File: src/rtl/exc_seq.sv
// Multi-channel exception sequencer: latches IRQ edges, prioritises them against
// invalid-opcode traps, and pulses exc_take. Optional take counter under EXC_SEQ_CNT_EN.
module exc_seq #(
    parameter int N_IRQ     = 4,
    parameter int ESTATUS_W = 4
) (
    input  logic                 clk,
    input  logic                 reset,
    input  logic                 not_an_instr,
    input  logic                 eret,
    input  logic                 irq_en,
    input  logic [N_IRQ-1:0]     irq_req,
    output logic                 exc_take,
    output logic [ESTATUS_W-1:0] estatus,
    output logic [N_IRQ-1:0]     irq_ack,
    output logic [N_IRQ-1:0]     irq_pending,
    output logic                 in_handler,
    output logic                 fault
`ifdef EXC_SEQ_CNT_EN
    ,
    output logic [15:0]          exc_count
`endif
);

    typedef enum logic [1:0] {RUN, TAKE, HANDLER, FAULT} state_t;

    localparam logic [ESTATUS_W-1:0] CODE_NONE  = ESTATUS_W'(0);
    localparam logic [ESTATUS_W-1:0] CODE_INV   = ESTATUS_W'(2);
    localparam logic [ESTATUS_W-1:0] CODE_FAULT = ESTATUS_W'(15);

    state_t               state, state_nxt;
    logic [N_IRQ-1:0]     irq_prev;
    logic [N_IRQ-1:0]     pending;
    logic [ESTATUS_W-1:0] code, code_nxt;
    logic [N_IRQ-1:0]     ack_sel, ack_sel_nxt;
    logic [N_IRQ-1:0]     irq_low;
    logic [ESTATUS_W-1:0] irq_code;

    // Lowest-index pending bit wins: scan downward so lower indices overwrite.
    always_comb begin
        irq_low  = '0;
        irq_code = CODE_NONE;
        for (int i = N_IRQ - 1; i >= 0; i--) begin
            if (pending[i]) begin
                irq_low     = '0;
                irq_low[i]  = 1'b1;
                irq_code    = ESTATUS_W'(8 + i);
            end
        end
    end

    // NOTE: every always_comb output gets a default first so no path leaves it unassigned (no latch).
    always_comb begin
        state_nxt   = state;
        code_nxt    = code;
        ack_sel_nxt = ack_sel;
        unique case (state)
            RUN: begin
                if (not_an_instr) begin
                    state_nxt   = TAKE;
                    code_nxt    = CODE_INV;
                    ack_sel_nxt = '0;
                end else if (irq_en && (pending != '0)) begin
                    state_nxt   = TAKE;
                    code_nxt    = irq_code;
                    ack_sel_nxt = irq_low;
                end
            end
            TAKE:    state_nxt = HANDLER;
            HANDLER: begin
                if (not_an_instr) begin
                    state_nxt = FAULT;
                end else if (eret) begin
                    state_nxt = RUN;
                end
            end
            FAULT:   state_nxt = FAULT;
            default: state_nxt = RUN;
        endcase
    end

    // NOTE: sequential state uses non-blocking assignments so every register samples pre-edge values.
    always_ff @(posedge clk or negedge reset) begin
        if (!reset) begin
            state    <= RUN;
            irq_prev <= '0;
            pending  <= '0;
            code     <= CODE_NONE;
            ack_sel  <= '0;
        end else begin
            state    <= state_nxt;
            irq_prev <= irq_req;
            code     <= code_nxt;
            ack_sel  <= ack_sel_nxt;
            // A new edge in the same cycle as its acknowledge keeps the bit set.
            pending  <= (pending & ~irq_ack) | (irq_req & ~irq_prev);
        end
    end

    always_comb begin
        exc_take    = (state == TAKE);
        irq_ack     = (state == TAKE) ? ack_sel : '0;
        irq_pending = pending;
        in_handler  = (state == HANDLER) || (state == FAULT);
        fault       = (state == FAULT);
        unique case (state)
            TAKE, HANDLER: estatus = code;
            FAULT:         estatus = CODE_FAULT;
            default:       estatus = CODE_NONE;
        endcase
    end

`ifdef EXC_SEQ_CNT_EN
    always_ff @(posedge clk or negedge reset) begin
        if (!reset) begin
            exc_count <= '0;
        end else if (exc_take && (exc_count != 16'hFFFF)) begin
            exc_count <= exc_count + 16'd1;
        end
    end
`endif

endmodule

File: config.mk
export PLATFORM = asap7
export DESIGN_NAME = exc_seq
export DESIGN_NICKNAME = d
export VERILOG_FILES = /design/src/rtl/exc_seq.sv
export SDC_FILE = /design/constraint.sdc
export NUM_CORES = 1
export LEC_CHECK = 0
export BUFFER_PORTS_ARGS = -buffer_cell BUFx4_ASAP7_75t_R
export CORE_MARGIN = 1
export CORE_UTILIZATION = 48
export CORNER = TC
export CTS_BUF_LIST = BUFx16f_ASAP7_75t_R
export DETAILED_ROUTE_END_ITERATION = 8
export GPL_TIMING_DRIVEN = 1
export PLACE_DENSITY_LB_ADDON = 0.2
export SYNTH_ARGS = -nofsm -noshare
export SYNTH_HDL_FRONTEND = slang
export SYNTH_SLANG_ARGS = --single-unit
File: constraint.sdc
# times in ps, capacitances in fF
create_clock -name clk -period 220 [get_ports clk]
set_clock_uncertainty 20 [all_clocks]
set_input_delay 22 -clock clk [delete_from_list [all_inputs] [get_ports clk]]
set_output_delay 22 -clock clk [all_outputs]
set_load 0.5 [all_outputs]
## Word-level counts from Yosys, hierarchy flattened

Index checks and enable logic that the tools add are counted.

- Bits in registers: 18
- Bits of input ports: 9
- Output and inout port bits: 15
- Word-level logic and storage cells: 42

- Equal/unequal tests: 5
- Muxes and demuxes: 19
- Bitwise operators: 5
- Reductions and logical operators: 8

Operator list:

| kind | number |
|---|---|
| $mux W4 | 13 |
| $and A4 B4 Y4 | 2 |
| $mux W2 | 4 |
| $not A4 Y4 | 2 |
| $pmux W2 S4 | 1 |
| $pmux W4 S2 | 1 |
| $ne A3 B3 Y1 const B | 2 |
| $eq A2 B2 Y1 const B | 2 |
| $or A4 B4 Y4 | 1 |
| $reduce_and A2 Y1 | 2 |
| $reduce_bool A4 Y1 | 1 |
| $eq A2 B1 Y1 const B | 1 |
| $logic_not A2 Y1 | 1 |
| $reduce_bool A2 Y1 | 1 |
| $reduce_or A2 Y1 | 1 |
| $logic_and A1 B1 Y1 | 1 |
| $logic_or A1 B1 Y1 | 1 |

## Longest topological paths before layout

- Depth after elaboration: 6
- Gate-level depth with buffers: 5
- Depth with buffers taken out: 3

## Worst setup path after synthesis

Ideal clock, no wire load.

- Path kind: register to register
- From: reg pending[1], in the netlist irq_pending[1]
- To: reg code[0]
- Setup time: 20.8 ps
- Arrival: 177.7 ps
- Data required time: 179.2 ps
- Path slack: 1.5 ps
- Cell stages (with the launch flop): 4
- Buffers on the path: 0
- Clock period less this slack: 218.5 ps
- Path through: DFFASRHQNx1 > AND4x2 > OR2x2 > AO32x2

- Cells in the longest elaborated chain, start to end: 4
- Elaborated cells between the ends (all ways): 8
- Classes of those cells: mux: 4; reduce/logical: 4

RTL lines:

| item | line | RTL |
|---|---|---|
| start: declaration | 33 | `logic [N_IRQ-1:0] pending;` |
| start signal: assignment | 96 | `pending <= (pending & ~irq_ack) \| (irq_req & ~irq_prev);` |
| $mux W4 or $reduce_bool A4 Y1 (tied branches) | 44, 63 |  |
| $mux W4 or $logic_and A1 B1 Y1 (tied branches) | 44, 63 |  |
| $mux W4 or $reduce_bool A2 Y1 (tied branches) | -- |  |
| $mux W4 or $reduce_and A2 Y1 (tied branches) | -- |  |
| end signal: assignment | 93 | `code <= code_nxt;` |
| end: declaration | 34 | `logic [ESTATUS_W-1:0] code, code_nxt;` |

Parallel ways exist; a longest one is shown, timed or not. The select of a mux whose other input is x is not followed.
A chain may end at the register's enable or synchronous reset.

## Final worst setup path

- From: reg state[0]
- To: out estatus[0]

- Cells in the longest elaborated chain, start to end: 3
- Elaborated cells between the ends (all ways): 5
- Classes of those cells: eq/ne: 3; mux: 1; reduce/logical: 1

RTL lines:

| item | line | RTL |
|---|---|---|
| start: declaration | 31 | `state_t state, state_nxt;` |
| start signal: assignment | 91 | `state <= state_nxt;` |
| $eq A2 B1 Y1 or $eq A2 B2 Y1 (tied branches) | 106 | `unique case (state)` |
| $reduce_or A2 Y1 | 106 |  |
| $pmux W4 S2 * | 106 |  |
| end: declaration | 14 | `output logic [ESTATUS_W-1:0] estatus,` |

Every way passes the cells marked *; elsewhere a longest branch is shown, timed or not.

==> impl_metrics.toml <==
[worst_setup_path]
path_depth = 4
critical_path.startpoint_type = "register"
cp.required_ps = 178
max_stage_delay_ps = 72
crit_buf_inv = 2
cp_max_fo = 7
arrival_ps = 198
crit_type = "register to primary output"
crit_slowest_cell = "DFFASRHQNx1"
path_delay_family = "flip-flops"
reg2reg_depth = 5
crit_path_cell_trace = "BUFx3 > AND2x4 > AOI21x1 > BUFx4f"
end_kind = "primary output"

[cts]
clk_latency_ps = 36
clkSinkCount = 17
cts_buffers = 3
cts_root_buf = "BUFx16f"
clock_path_buffers = 2
cts_tree = "done"
path_clk_slew_ps = 9
cts-htree-levels = 1

[flow_run]
drv_cap = 0

[die]
start_util = 0.498
coreArea_um2 = 26.9
design.die.area_um2 = 53.0
die_y_um = 7.28
die_x_um = 7.28
rows = 19
io_pins = 24

[placed_design]
dp_cells = 166
gp_congestion = 0.483
port_buffers = 23
post-place-ws_ps = -7.07
dp_hpwl_um = 194

[pwr]
max-vdd-ir-drop_v = 0.0147
power_mw = 0.492
cellPowerDensity_mw_per_mm2 = 22700
p_leak_nw = 20.3

[sta]
period_share = 1.09
finalSetupTns_ps = -141
max_slew_margin = 0.770
tightest_slew_ps = 73.5
finalMaxSlewViolations = 0
timing.final.ws_setup_ps = -20.3
rsz0062_at_grt = "true"
min_period_ps = 240
clock.fmax_mhz = 4160
setup_viol = 16
hold_viol = 0
hold_slack_ps = 2.95

[global_routing]
grt_first_pass_wirelength_um = 486
overflow = 0
grt_pass1_vias = 1104
grtUsageTotal = 0.0751
grt_max_degree = 18

[cells_and_area]
instances_no_fill = 196
fillers = 114
nets = 168
area_growth_pct = 62.4
final_layout_size_suffix_gt1_frac = 0.532
diodes = 0

[drt]
drt_wl_total_um = 315
antenna_left = 0
vias = 1149
drc = 0
first_iter_violations = 12
drt-vias-per-instance = 5.86
drt-pass1-iter-count = 2
detail_route.wl_per_cell_um = 1.61

[yosys]
syn_avg_cell_area_um2 = 0.154
synth-simple-area-share = 0.219
synth.top_cells.by_area = "DFFASRHQNx1 (48%), NAND2x1 (5.2%), INVx1 (4.6%), OA211x2 (4.4%), AND3x1 (3.9%)"
synth_comb_area_leader = "simple AND/OR/NAND/NOR gates"
synth_top_area_cell = "DFFASRHQNx1"
seq_area_frac_synth = 0.482
synthFlopType = "DFFASRHQNx1"
yosysMostFrequentCell = "DFFASRHQNx1"
synth-compound-area-share = 0.196
synth-adder-area-share = 0
netlist_instances = 87
synth_commonest_cells = "DFFASRHQNx1 (17), INVx1 (14), NAND2x1 (8)"
synthDistinctLibCells = 28
synth_seq_cells = 17
synth_warnings = 1
yosys.area.top_type_share = 0.482
syn_area_um2 = 13.4
yosys.area_share.xor_xnor = 0
synthArstFlopShare = 1.00

[run_status]
violations = "negative setup slack"
status = "complete, but fails checks"

[worst_hold_path]
hold_path_depth = 3
hold_path.class = "input pin to register"
## through the flow
stage | util | instance area [µm²]
global route | 0.808 | 21.7
floorplan | - | 14.1
CTS | 0.780 | 21.0
finish | 0.808 | 21.7
detailed placement | 0.648 | 17.4
global placement | 0.648 | 17.4
## sequential cells by signal (all words and copies together) (netlist names)
register     count
irq_pending      4
irq_prev         4
ack_sel          4
state            2
code             3
## cell families after synthesis
kind of cell / after synthesis
buffers and inverters: 19
DFF: 17
AOI/OAI and AO/OA: 21
other: 1
and+or+nand+nor: 29
## cell type report
cell class,instances,area (µm²),area share
clock buffers,3,0.962,0.0443
clock inverters,1,0.0583,0.00269
inverters,14,0.671,0.0309
multi-input cells,50,6.21,0.286
flip-flops and latches,17,6.44,0.297
well taps,38,1.11,0.0510
tie cells,17,0.744,0.0343
repair buffers,56,5.51,0.254
## timing repair
| action | 4_1_cts | 5_1_grt |
|---|---|---|
| resized for setup | 15 | 12 |
| pin swaps | 8 | 10 |
| hold buffers | 12 | 0 |
| endpoints found under the setup margin | 14 | 17 |
| endpoints found under the hold margin | 26 | 0 |
| setup buffers | 14 | 1 |
## worst register-to-register path, stage delays in order, from the launching register on
cell and delay (ps):
DFFASRHQNx1 70, BUFx3 28, AND2x4 26, BUFx6f 21, AND5x2 31, OR3x1 18
## power by group
group	leakage [nW]	internal, mW	switching, mW	total [mW]
clock	1.59	0.0954	0.0379	0.133
combinational	15.6	0.129	0.0970	0.226
sequential	3.11	0.114	0.0183	0.132
total	20.3	0.339	0.153	0.492
## cell usage in the layout, fill, tap and decap left out, types with 2 or more instances in the layout
cell type	instances
INVx2	3
OR3x1	2
AO21x1	2
BUFx3	19
AND3x4	3
TIEHIx1	17
INVx1	11
BUFx4f	5
BUFx6f	8
BUFx2	12
BUFx16f	3
AOI21x1	4
OAI21x1	4
NAND2x1	8
DFFASRHQNx1	17
AND3x1	3
BUFx4	12
OA211x2	5
OR2x2	2
AND2x2	2
AND4x2	2
## layer usage
layer / part of all wire / wire, µm / vias to the layer above / track usage
M1: - / - / 419 / -
M2: 0.33 / 104 / 622 / 0.143
M3: 0.51 / 161 / 85 / 0.157
M4: 0.092 / 29 / 23 / 0.0268
M5: 0.063 / 20 / 0 / 0.0424
M6: 0 / 0 / 0 / 0
M7: 0 / 0 / - / 0
## worst paths after layout
| path | startpoint | end | slack, ps |
|---|---|---|---|
| setup / recovery | state[0] | estatus[0] | -20 |
| max in group asynchronous | reset | code[0] | 149 |
| hold / removal | not_an_instr | code[3] | 3 |
| min in group asynchronous | reset | irq_prev[0] | 12 |
| setup reg to reg | state[0] | ack_sel[1] | -12 |
| hold reg to reg | code[3] | code[3] | 43 |
Power figures use the tool's default switching activity.
